**src/rtl/regfile_write_arbiter_pkg.sv**
```systemverilog
// Shared constants and types for the register-file writeback path.
package regfile_write_arbiter_pkg;

  localparam int unsigned NUM_REGS       = 32;
  localparam int unsigned REG_ADDR_WIDTH = $clog2(NUM_REGS);
  localparam int unsigned NUM_WB_SRC     = 3;

  typedef logic [REG_ADDR_WIDTH-1:0] reg_addr_t;

  typedef enum logic [1:0] {
    WB_ALU  = 2'd0,
    WB_LOAD = 2'd1,
    WB_CSR  = 2'd2
  } wb_src_e;

endpackage

```
**src/rtl/regfile_write_arbiter_rr_arbiter.sv**
```systemverilog
// Combinational round-robin arbiter: first requester at or after ptr_i wins.
module rr_arbiter
  import regfile_write_arbiter_pkg::*;
#(
  parameter  int unsigned N  = NUM_WB_SRC,
  localparam int unsigned IW = (N > 1) ? $clog2(N) : 1
) (
  input  logic [N-1:0]  req_i,
  input  logic [IW-1:0] ptr_i,
  input  logic          stall_i,
  output logic [N-1:0]  grant_o,
  output logic [IW-1:0] idx_o
);

  always_comb begin
    int unsigned j;
    logic [IW-1:0] sel;
    logic found;
    grant_o = '0;
    idx_o   = '0;
    found   = 1'b0;
    j       = 0;
    sel     = '0;
    for (int unsigned k = 0; k < N; k++) begin
      // ptr_i < N, so a single conditional subtract wraps without a modulo.
      j = 32'(ptr_i) + k;
      if (j >= N) j = j - N;
      sel = IW'(j);
      if (!stall_i && !found && req_i[sel]) begin
        grant_o[sel] = 1'b1;
        idx_o        = sel;
        found        = 1'b1;
      end
    end
  end

endmodule

```
**src/rtl/regfile_write_arbiter.sv**
```systemverilog
// Round-robin share of the single register-file write port between writeback
// sources; registers the accepted write and drives the bank's one-hot enables.
module regfile_write_arbiter #(
  parameter  int unsigned NUM_REQ    = regfile_write_arbiter_pkg::NUM_WB_SRC,
  parameter  int unsigned DATA_WIDTH = 32,
  parameter  int unsigned NUM_REGS   = regfile_write_arbiter_pkg::NUM_REGS,
  parameter  int unsigned ADDR_WIDTH = $clog2(NUM_REGS),
  parameter  int unsigned CNT_WIDTH  = 16,
  localparam int unsigned SRC_WIDTH  = $clog2(NUM_REQ)
) (
  input  logic                                 clock,
  input  logic                                 reset,
  input  logic                                 stall,
  input  logic [NUM_REQ-1:0]                   req_valid,
  output logic [NUM_REQ-1:0]                   req_ready,
  input  logic [NUM_REQ-1:0][ADDR_WIDTH-1:0]   req_addr,
  input  logic [NUM_REQ-1:0][DATA_WIDTH-1:0]   req_data,
  output logic [NUM_REGS-1:0]                  wr_enable,
  output logic [DATA_WIDTH-1:0]                wr_data,
  output logic [SRC_WIDTH-1:0]                 wr_src,
  output logic [CNT_WIDTH-1:0]                 wr_count
);

  logic [NUM_REQ-1:0]    grant;
  logic [SRC_WIDTH-1:0]  gidx;
  logic                  xfer;
  logic [ADDR_WIDTH-1:0] sel_addr;
  logic [DATA_WIDTH-1:0] sel_data;

  logic [SRC_WIDTH-1:0]  rr_ptr_q,    rr_ptr_d;
  logic [NUM_REGS-1:0]   wr_enable_q, wr_enable_d;
  logic [DATA_WIDTH-1:0] wr_data_q,   wr_data_d;
  logic [SRC_WIDTH-1:0]  wr_src_q,    wr_src_d;
  logic [CNT_WIDTH-1:0]  wr_count_q,  wr_count_d;

  // Holding the arbiter stalled during reset keeps req_ready low throughout.
  rr_arbiter #(.N(NUM_REQ)) u_arb (
    .req_i   (req_valid),
    .ptr_i   (rr_ptr_q),
    .stall_i (stall | ~reset),
    .grant_o (grant),
    .idx_o   (gidx)
  );

  assign req_ready = grant;
  assign xfer      = |grant;
  assign sel_addr  = req_addr[gidx];
  assign sel_data  = req_data[gidx];

  always_comb begin
    rr_ptr_d    = rr_ptr_q;
    wr_enable_d = '0;
    wr_data_d   = wr_data_q;
    wr_src_d    = wr_src_q;
    wr_count_d  = wr_count_q;
    if (xfer) begin
      rr_ptr_d  = (gidx == SRC_WIDTH'(NUM_REQ - 1)) ? '0 : gidx + SRC_WIDTH'(1);
      wr_data_d = sel_data;
      wr_src_d  = gidx;
      if (sel_addr != '0) begin
        wr_enable_d = NUM_REGS'(1) << sel_addr;
        if (wr_count_q != '1) wr_count_d = wr_count_q + CNT_WIDTH'(1);
      end
    end
  end

  always_ff @(posedge clock or negedge reset) begin
    if (!reset) begin
      rr_ptr_q    <= '0;
      wr_enable_q <= '0;
      wr_data_q   <= '0;
      wr_src_q    <= '0;
      wr_count_q  <= '0;
    end else begin
      rr_ptr_q    <= rr_ptr_d;
      wr_enable_q <= wr_enable_d;
      wr_data_q   <= wr_data_d;
      wr_src_q    <= wr_src_d;
      wr_count_q  <= wr_count_d;
    end
  end

  assign wr_enable = wr_enable_q;
  assign wr_data   = wr_data_q;
  assign wr_src    = wr_src_q;
  assign wr_count  = wr_count_q;

endmodule

```
**config.mk**
```make
export PLATFORM = asap7
export DESIGN_NAME = regfile_write_arbiter
export DESIGN_NICKNAME = d
export VERILOG_FILES = /design/src/rtl/regfile_write_arbiter_pkg.sv /design/src/rtl/regfile_write_arbiter_rr_arbiter.sv /design/src/rtl/regfile_write_arbiter.sv
export SDC_FILE = /design/constraint.sdc
export NUM_CORES = 1
export LEC_CHECK = 0
export ABC_CLOCK_PERIOD_IN_PS = 620
export BUFFER_PORTS_ARGS = -buffer_cell BUFx4_ASAP7_75t_R
export CAP_MARGIN = 0
export CELL_PAD_IN_SITES_DETAIL_PLACEMENT = 1
export CELL_PAD_IN_SITES_GLOBAL_PLACEMENT = 2
export CORE_MARGIN = 1.5
export CORE_UTILIZATION = 34
export CORNER = BC
export CTS_CLUSTER_SIZE = 28
export DETAILED_ROUTE_END_ITERATION = 10
export PLACE_DENSITY = 0.91
export SYNTH_ARGS = -nofsm -noshare
export SYNTH_HDL_FRONTEND = slang
export SYNTH_HIERARCHICAL = 1
export SYNTH_MINIMUM_KEEP_SIZE = 0
export SYNTH_SLANG_ARGS = --single-unit
```
**constraint.sdc**
```tcl
# times in ps, capacitances in fF
create_clock -name clock -period 620 [get_ports clock]
set_input_delay 62 -clock clock [delete_from_list [all_inputs] [get_ports clock]]
set_output_delay 62 -clock clock [all_outputs]
set_load 0.5 [all_outputs]
```
==> impl_metrics.yaml, run 1 <==
status:
  run_status: "finished clean"
route:
  drt-initial-drc-count: 137
  via_per_inst: 6.25
  wl_per_cell_um: 2.20
  drc_errors: 0
  routed_wirelength_um: 1840
  postRouteAntennaNets: 0
  first_pass_iters: 6
  num_vias: 5228
floorplanning:
  num_io_pins: 202
  die_w_um: 16.9
  core_area_um2: 187
  die_h_um: 16.9
  start_util_pct: 35.0
  die_area_um2: 285
  rows: 50
timing:
  slew_violations: 0
  fin_ws_ps: 196
  worst_slew_pin_slew_ps: 189
  fmax_ghz: 2.36
  period_minus_slack_ps: 424
  hold_viol_final: 0
  setup_tns_ps: 0
  rsz0062_at_grt: "false"
  skew_ps: 3.37
  setup_viol: 0
  fin_crit_sh_pct: 68.4
  relSlewSlack_pct: 41.0
power:
  p_seq_share_pct: 37.1
  power_frac_comb_pct: 45.1
  pwr_density_cell_nw_per_um2: 8520
  p_clk_share_pct: 17.8
  swShare_pct: 31.5
  ir_drop_mv: 1.66
  intPower_mw: 0.537
  p_sw_mw: 0.247
  leakagePower_nw: 48.8
  power.total_mw: 0.784
worst_setup_path:
  crit_type: "reg -> reg"
  cp-startpoint: "rr_ptr_q[1]"
  r2r-end: "wr_count[8]"
  crit_top_cell: "INVx1"
  start_kind: "flop"
  endpoint: "wr_count[8]"
  crit_path_end_kind: "flop"
  slowest_delay_ps: 61
  ff2ff_path_depth: 10
  reg2reg_from: "rr_ptr_q[1]"
  worstPathArrival_ps: 460
  path_cells: "INVx1 -> INVx1 -> AND3x1 -> OA211x2 -> INVx2 -> AND2x2 -> AO22x1 -> OR5x2 -> AND4x1 -> XNOR2x2"
  cp_max_fo: 38
  slowest_stage: "OR5x2"
  worstPathRequired_ps: 656
  rrSetupSlack_ps: 196
cts:
  cts_root_buf: "BUFx4"
  cts_tree: "built"
  path_clk_slew_ps: 21
  clock_latency_ps: 49
  cts_setup_buffers: 0
  postCtsResizedCells: 0
  clock_path_buffers: 2
  hold_buffers: 0
  htreeDepth: 3
  numCtsBuffers: 9
  clock-sinks: 83
global_routing:
  grt_max_degree: 52
  grt-ovfl-total: 0
  grt_use_m2_pct: 14.3
  grt-busiest-layer: "M3"
  gr-usage-m3_pct: 15.5
  grt_usage_pct: 7.81
  use_m4_pct: 3.43
  grt_pass1_vias: 5210
  grt_pass1_wl_um: 2780
yosys:
  avgSynthCellArea_um2: 0.140
  synthArstFlopShare_pct: 100
  yosys_register_bits: 83
  synth_cells: 466
  synth-main-ff-cell: "DFFASRHQNx1"
  synth.top_cell.area_share_pct: 48.1
  synth_top_cell_by_area: "DFFASRHQNx1"
  synthTopCellsByArea: "DFFASRHQNx1, AND2x2, AO221x1, INVx1, AO21x1"
  synthDistinctLibCells: 36
  netlist_area_um2: 65.4
  ys_seq_area_share_pct: 48.1
  yosysWarnings: 33
placed_design:
  dpl_cell_area_um2: 89.9
  routabilityCongestion: 0.546
  dp_slack_ps: 152
  io_buffers: 200
  hpwl_um: 1490
final_layout:
  num-nets-final: 848
  design_area_um2: 92.0
  drive_above_1_share_pct: 45.1
  syn_to_final_growth_pct: 40.7
  num_antenna_cells: 0
  n_fill_cell: 1270
job:
  cap_violations: 0
worst_hold_path:
  hold_class: "in -> async"
## worst max-delay path, delay by kind of cell (launching register included)
family	cells	cell delay (ps)
buf+inv	3	81
compound gates	2	96
simple gates	4	156
xor+xnor	1	21
flops	1	42
## final cells by class
| cell class | count | area [µm²] | share of cell area (%) |
|---|---|---|---|
| clock inverter | 5 | 0.700 | 0.761 |
| clock buffer | 11 | 1.39 | 1.51 |
| sequential | 83 | 31.5 | 34.2 |
| multi-input combinational | 252 | 26.9 | 29.3 |
| tap | 100 | 2.92 | 3.17 |
| tie | 84 | 3.67 | 3.99 |
| timing repair buffer | 202 | 20.6 | 22.4 |
| inverter | 99 | 4.36 | 4.74 |
## routing by layer
layer / wire [µm] / vias to the layer above
M2: 605 / 2773
M5: 191 / 2
M3: 861 / 354
M6: 0 / 2
M4: 179 / 145
M1: - / 1952
M7: 0 / -
## synthesized netlist by cell type, drive strengths merged (2+ instances only)
cell type and number:
NOR2 13, AO21 42, AND2 60, BUF 30, AND3 18, INV 99
AOI22 3, OA211 2, AO22 5, AND4 8, AO221 31, OR5 3
NAND2 4, OA21 33, DFFASRHQN 83, OR3 6, OR4 3, XNOR2 15
## power groups by stage
stage	logic, mW	registers, mW	clock network, mW
after global placement	0.352	0.295	0
after global routing	0.371	0.294	0.148
after floorplan	0.201	0.292	0
after detailed placement	0.356	0.297	0
after CTS	0.358	0.291	0.141
final	0.354	0.291	0.139
## logic make-up after synthesis
family                    Yosys count  share of synthesized area [%]
AOI/OAI and AO/OA                 120                           20.6
xor gates and xnor gates           15                           3.92
buffers and inverters             129                           10.6
DFF                                83                           48.1
other                               2                          0.134
and+or+nand+nor                   117                           16.7
## worst min-delay path by stage
stage / start / to / slack [ps] / depth (start not counted)
after global placement: wr_count[2] / wr_count[2] / 41 / 1
after CTS: reset / wr_data[17] / 19 / 1
after detailed placement: wr_count[2] / wr_count[2] / 42 / 1
final: reset / wr_data[17] / 19 / 1
after global routing: reset / wr_data[17] / 16 / 1
after floorplan: wr_count[2] / wr_count[2] / 40 / 1
## sequential cells by signal, summed over array words and instances, names as in the netlist
name       flops
wr_data       32
wr_count      16
rr_ptr_q       2
wr_src         2
wr_enable     31
## through the flow
step	util [%]	hold slack (ps)	std cells
final	49.3	18.6	836
after global routing	49.3	16.0	836
after CTS	49.3	18.8	836
after detailed placement	48.2	42.2	820
after global placement	48.2	41.5	820
after floorplan	-	40.1	548
## cell usage in the layout (no fill, tap or decap), types with 3 or more instances in the layout
cell,instances
BUFx4,209
INVx1,97
DFFASRHQNx1,83
TIEHIx1,83
AND2x2,56
AO21x1,41
OA21x2,33
AO221x1,31
NOR2x1,13
AND3x1,12
XNOR2x1,11
AND4x1,7
OR3x1,6
AND3x2,6
AND2x4,4
NAND2x1,4
XNOR2x2,4
AO22x1,3
AOI22x1,3
OR4x1,3
(Power assumes the default switching activity.)
==> inputs of run 2 (changes only) <==
Settings changed: ABC_CLOCK_PERIOD_IN_PS 620 to 420, CORE_UTILIZATION 34 to 31, PLACE_DENSITY 0.91 to 0.85.
Clock period 620 ps to 420 ps, I/O delays scaled along.
==> impl_metrics.yaml, run 2 (synthesized netlist as in run 1, its figures left out) <==
route:
  dr_wl_m4_um: 196
  postRouteAntennaNets: 0
  via_per_inst: 6.16
  drc_errors: 0
  routed-wl-m3_um: 860
  num_vias: 5221
  wl_per_cell_um: 2.21
  wl_m2_um: 630
  drt-initial-drc-count: 140
  routed_wirelength_um: 1870
  first_pass_iters: 4
global_routing:
  grt_pass1_vias: 5285
  grt_pass1_wl_um: 2830
  grt-ovfl-total: 0
  grt_usage_pct: 7.39
  grt_max_degree: 84
cts:
  cts_tree: "built"
  path_clk_slew_ps: 19
  clock_path_buffers: 2
  clock-sinks: 83
  hold_buffers: 0
  numCtsBuffers: 9
  cts_setup_buffers: 0
  clock_latency_ps: 48
  htreeDepth: 3
  postCtsResizedCells: 0
  cts_root_buf: "BUFx4"
final_layout:
  num_antenna_cells: 0
  largest_register_ffs: 32
  layout_commonest_cell: "BUFx4"
  fin_cells: 847
  drive_above_1_share_pct: 45.5
  final_cell_mix: "BUFx4, INVx1, DFFASRHQNx1, TIEHIx1, AND2x2"
  num-nets-final: 853
  syn_to_final_growth_pct: 41.0
floorplanning:
  start_util_pct: 31.6
  core_area_um2: 207
  num_io_pins: 202
  die_w_um: 17.5
  rows: 53
  die_area_um2: 307
  die_h_um: 17.5
timing:
  setup_viol: 0
  worst_slew_pin_slew_ps: 169
  fin_crit_sh_pct: 88.8
  setup_tns_ps: 0
  relSlewSlack_pct: 47.1
  rsz0062_at_grt: "false"
  slew_violations: 0
  hold_viol_final: 0
  skew_ps: 3.52
  fmax_ghz: 2.68
  period_minus_slack_ps: 373
power:
  pwr_density_cell_nw_per_um2: 12300
  ir_drop_mv: 2.54
  leakagePower_nw: 49.0
placed_design:
  io_buffers: 200
  routabilityCongestion: 0.556
  hpwl_um: 1520
  placed_cells: 831
worst_setup_path:
  crit_top_cell: "INVx1"
  crit_path_end_kind: "flop"
  slowest_stage: "OR5x2"
  path_cells: "INVx1 -> INVx1 -> AND3x1 -> OA211x2 -> INVx2 -> AND2x2 -> AO22x1 -> OR5x2 -> AND4x1 -> XNOR2x2"
  cp_max_fo: 29
  cp_top_family: "simple AND/OR/NAND/NOR gates"
  worstPathRequired_ps: 456
  crit_type: "reg -> reg"
  worst-path-buf-inv: 3
  slowest_delay_ps: 61
  start_kind: "flop"
  worstPathArrival_ps: 409
worst_hold_path:
  hold_class: "in -> async"
job:
  cap_violations: 0
status:
  run_status: "finished clean"
## run 2: changes by cell type in the layout (fill, tap and decap cells not counted), sizes merged
cell     delta
CKINVDC     -1
INV         -1
BUF         +7
## run 2: layer usage
| metal | global-route usage [%] | vias to the layer above | share of wire (%) |
|---|---|---|---|
| M1 | - | 1960 | - |
| M2 | 14.0 | 2798 | 34 |
| M3 | 14.3 | 323 | 46 |
| M4 | 3.70 | 140 | 10 |
| M5 | 4.50 | 0 | 9.6 |
| M6 | 0 | 0 | 0 |
| M7 | 0 | - | 0 |
## run 2: final timing paths
| check | startpoint | endpoint | slack, ps | depth (start not counted) |
|---|---|---|---|---|
| setup / recovery | rr_ptr_q[1] | wr_count[1] | 47 | 10 |
| setup reg to reg | rr_ptr_q[1] | wr_count[1] | 47 | 10 |
| max in group asynchronous | reset | wr_data[12] | 351 | 2 |
| hold reg to reg | wr_count[2] | wr_count[2] | 42 | 1 |
| hold / removal | reset | wr_data[19] | 9 | 2 |
| min in group clock | req_data[0] | wr_data[0] | 9 | 2 |
## run 2: metrics by stage
step / hold slack, ps / total power, mW / utilization, % / setup slack (ps) / cell area, µm²
2_1_floorplan: 25.1 / 0.728 / - / 120 / 69.0
5_1_grt: 5.59 / 1.18 / 44.5 / 34.8 / 92.2
3_5_place_dp: 42.1 / 0.966 / 43.7 / 48.1 / 90.6
6_report: 9.18 / 1.14 / 44.5 / 47.2 / 92.2
3_3_place_gp: 41.6 / 0.957 / 43.7 / 55.7 / 90.6
4_1_cts: 7.06 / 1.15 / 44.5 / 49.9 / 92.2
## run 2: final cells by class
cell class                      instances  area, µm²
Fill cell                            1348        115
Sequential cell                        83       31.5
Multi-Input combinational cell        252       26.9
Timing Repair Buffer                  207       21.1
Inverter                               99       4.36
Tie cell                               84       3.67
Tap cell                              106       3.09
Clock buffer                           13       1.37
Clock inverter                          3      0.262
## run 2: report_power, final
part / internal [mW] / switching (mW)
clock network: 0.0809 / 0.104
logic: 0.322 / 0.199
registers: 0.379 / 0.0517
==> inputs of run 3 (changes only) <==
Settings changed: CELL_PAD_IN_SITES_DETAIL_PLACEMENT 1 to default, CELL_PAD_IN_SITES_GLOBAL_PLACEMENT 2 to default, CORE_MARGIN 1.5 to default, CORE_UTILIZATION 31 to 51, PLACE_DENSITY 0.85 to 0.86.
==> impl_metrics.yaml, run 3 (synthesized netlist as in run 1, its figures left out) <==
floorplanning:
  core_area_um2: 125
  rows: 41
  die_h_um: 13.3
  num_io_pins: 202
  die_area_um2: 178
  die_w_um: 13.3
  start_util_pct: 52.4
worst_setup_path:
  cp_max_fo: 28
  crit_type: "reg -> reg"
  crit_path_end_kind: "flop"
  slowest_delay_ps: 61
  worstPathArrival_ps: 367
  slowest_stage: "OR5x2"
  cp_top_family: "simple AND/OR/NAND/NOR gates"
  rrSetupSlack_ps: 87
  path_cells: "INVx1 -> INVx1 -> AND3x1 -> OA211x2 -> INVx2 -> BUFx3 -> AO21x2 -> AO22x2 -> OR5x2 -> AND4x1 -> XNOR2x2"
  worst-path-buf-inv: 4
  worstPathRequired_ps: 454
  crit_top_cell: "INVx1"
  start_kind: "flop"
final_layout:
  post-route-util_pct: 73.5
  fin_cells: 823
  drive_above_1_share_pct: 45.5
  num_antenna_cells: 0
  multi_input_area_um2: 26.9
  num-nets-final: 853
  layout_commonest_cell: "BUFx4"
  n_fill_cell: 660
  syn_to_final_growth_pct: 40.4
  final_cell_mix: "BUFx4, INVx1, DFFASRHQNx1, TIEHIx1, AND2x2"
  design_area_um2: 91.9
  seqCellArea_um2: 31.5
  largest_register_ffs: 32
power:
  p_sw_mw: 0.354
  intPower_mw: 0.805
  swShare_pct: 30.5
  power_frac_comb_pct: 44.7
  power.total_mw: 1.16
  leakagePower_nw: 49.4
  pwr_density_cell_nw_per_um2: 12600
  p_clk_share_pct: 18.2
  p_seq_share_pct: 37.1
  ir_drop_mv: 6.35
global_routing:
  grt_usage_pct: 10.8
  grt_pass1_vias: 5222
  grt_max_degree: 84
  grt-ovfl-total: 0
  grt_pass1_wl_um: 2450
job:
  cap_violations: 0
timing:
  slew_violations: 0
  fin_crit_sh_pct: 79.3
  rsz0062_at_grt: "false"
  fin_ws_ps: 86.8
  fmax_ghz: 3.00
  setup_tns_ps: 0
  setup_viol: 0
  skew_ps: 3.88
  relSlewSlack_pct: 49.8
  period_minus_slack_ps: 333
  timing.hold.ws_ps: 9.88
  hold_viol_final: 0
  worst_slew_pin_slew_ps: 161
route:
  drt-initial-drc-count: 164
  wl_m2_um: 466
  dr_wl_m4_um: 194
  routed-wl-m3_um: 727
  via_per_inst: 6.27
  postRouteAntennaNets: 0
  num_vias: 5163
  drc_errors: 0
  wl_per_cell_um: 1.87
  routed_wirelength_um: 1540
  first_pass_iters: 2
cts:
  cts_root_buf: "BUFx4"
  hold_buffers: 0
  htreeDepth: 3
  postCtsResizedCells: 0
  path_clk_slew_ps: 21
  cts_tree: "built"
  numCtsBuffers: 9
  clock_path_buffers: 2
  cts_setup_buffers: 0
  clock-sinks: 83
  clock_latency_ps: 48
placed_design:
  io_buffers: 200
  dp_slack_ps: 76.7
  routabilityCongestion: 0.564
  placed_cells: 807
  hpwl_um: 1280
  dpl_cell_area_um2: 89.9
status:
  run_status: "finished clean"
worst_hold_path:
  hold_class: "in -> reg"
## run 3: area by class of cell
type                    instances  share of cell area [%]
flip-flops and latches         83                    34.3
well taps                      82                    2.60
tie cells                      84                    4.00
clock inverters                 4                   0.365
inverters                      99                    4.75
multi-input cells             252                    29.3
repair buffers                207                    23.0
clock buffers                  12                    1.76
## run 3: power by group through the flow
stage	clock (mW)	sequential, mW	combinational [mW]
2_1_floorplan	0	0.431	0.297
3_3_place_gp	0	0.436	0.512
3_5_place_dp	0	0.438	0.518
4_1_cts	0.211	0.430	0.521
5_1_grt	0.219	0.435	0.541
6_report	0.211	0.430	0.518
## run 3: path summary, 6_finish.rpt
path	startpoint	endpoint	depth (start not counted)
min in group asynchronous	reset	wr_enable[10]	2
min	req_data[25]	wr_data[25]	2
min reg2reg	wr_count[2]	wr_count[2]	1
max in group asynchronous	reset	wr_data[13]	2
max	rr_ptr_q[1]	wr_count[1]	11
max reg2reg	rr_ptr_q[1]	wr_count[1]	11
## run 3: per-layer routing
layer	vias up	global-route usage [%]	share of wire, %
M1	1964	-	-
M2	2625	20.9	30
M3	430	21.1	47
M4	144	4.90	13
M5	0	6.70	9.9
M6	0	0	0
M7	-	0	0
## run 3: worst register-to-register path, stage by stage, from the launching register on
cell	delay [ps]
DFFASRHQNx1	42
INVx1	12
INVx1	14
AND3x1	20
OA211x2	33
INVx2	9
BUFx3	27
AO21x2	31
AO22x2	26
OR5x2	61
AND4x1	24
XNOR2x2	20
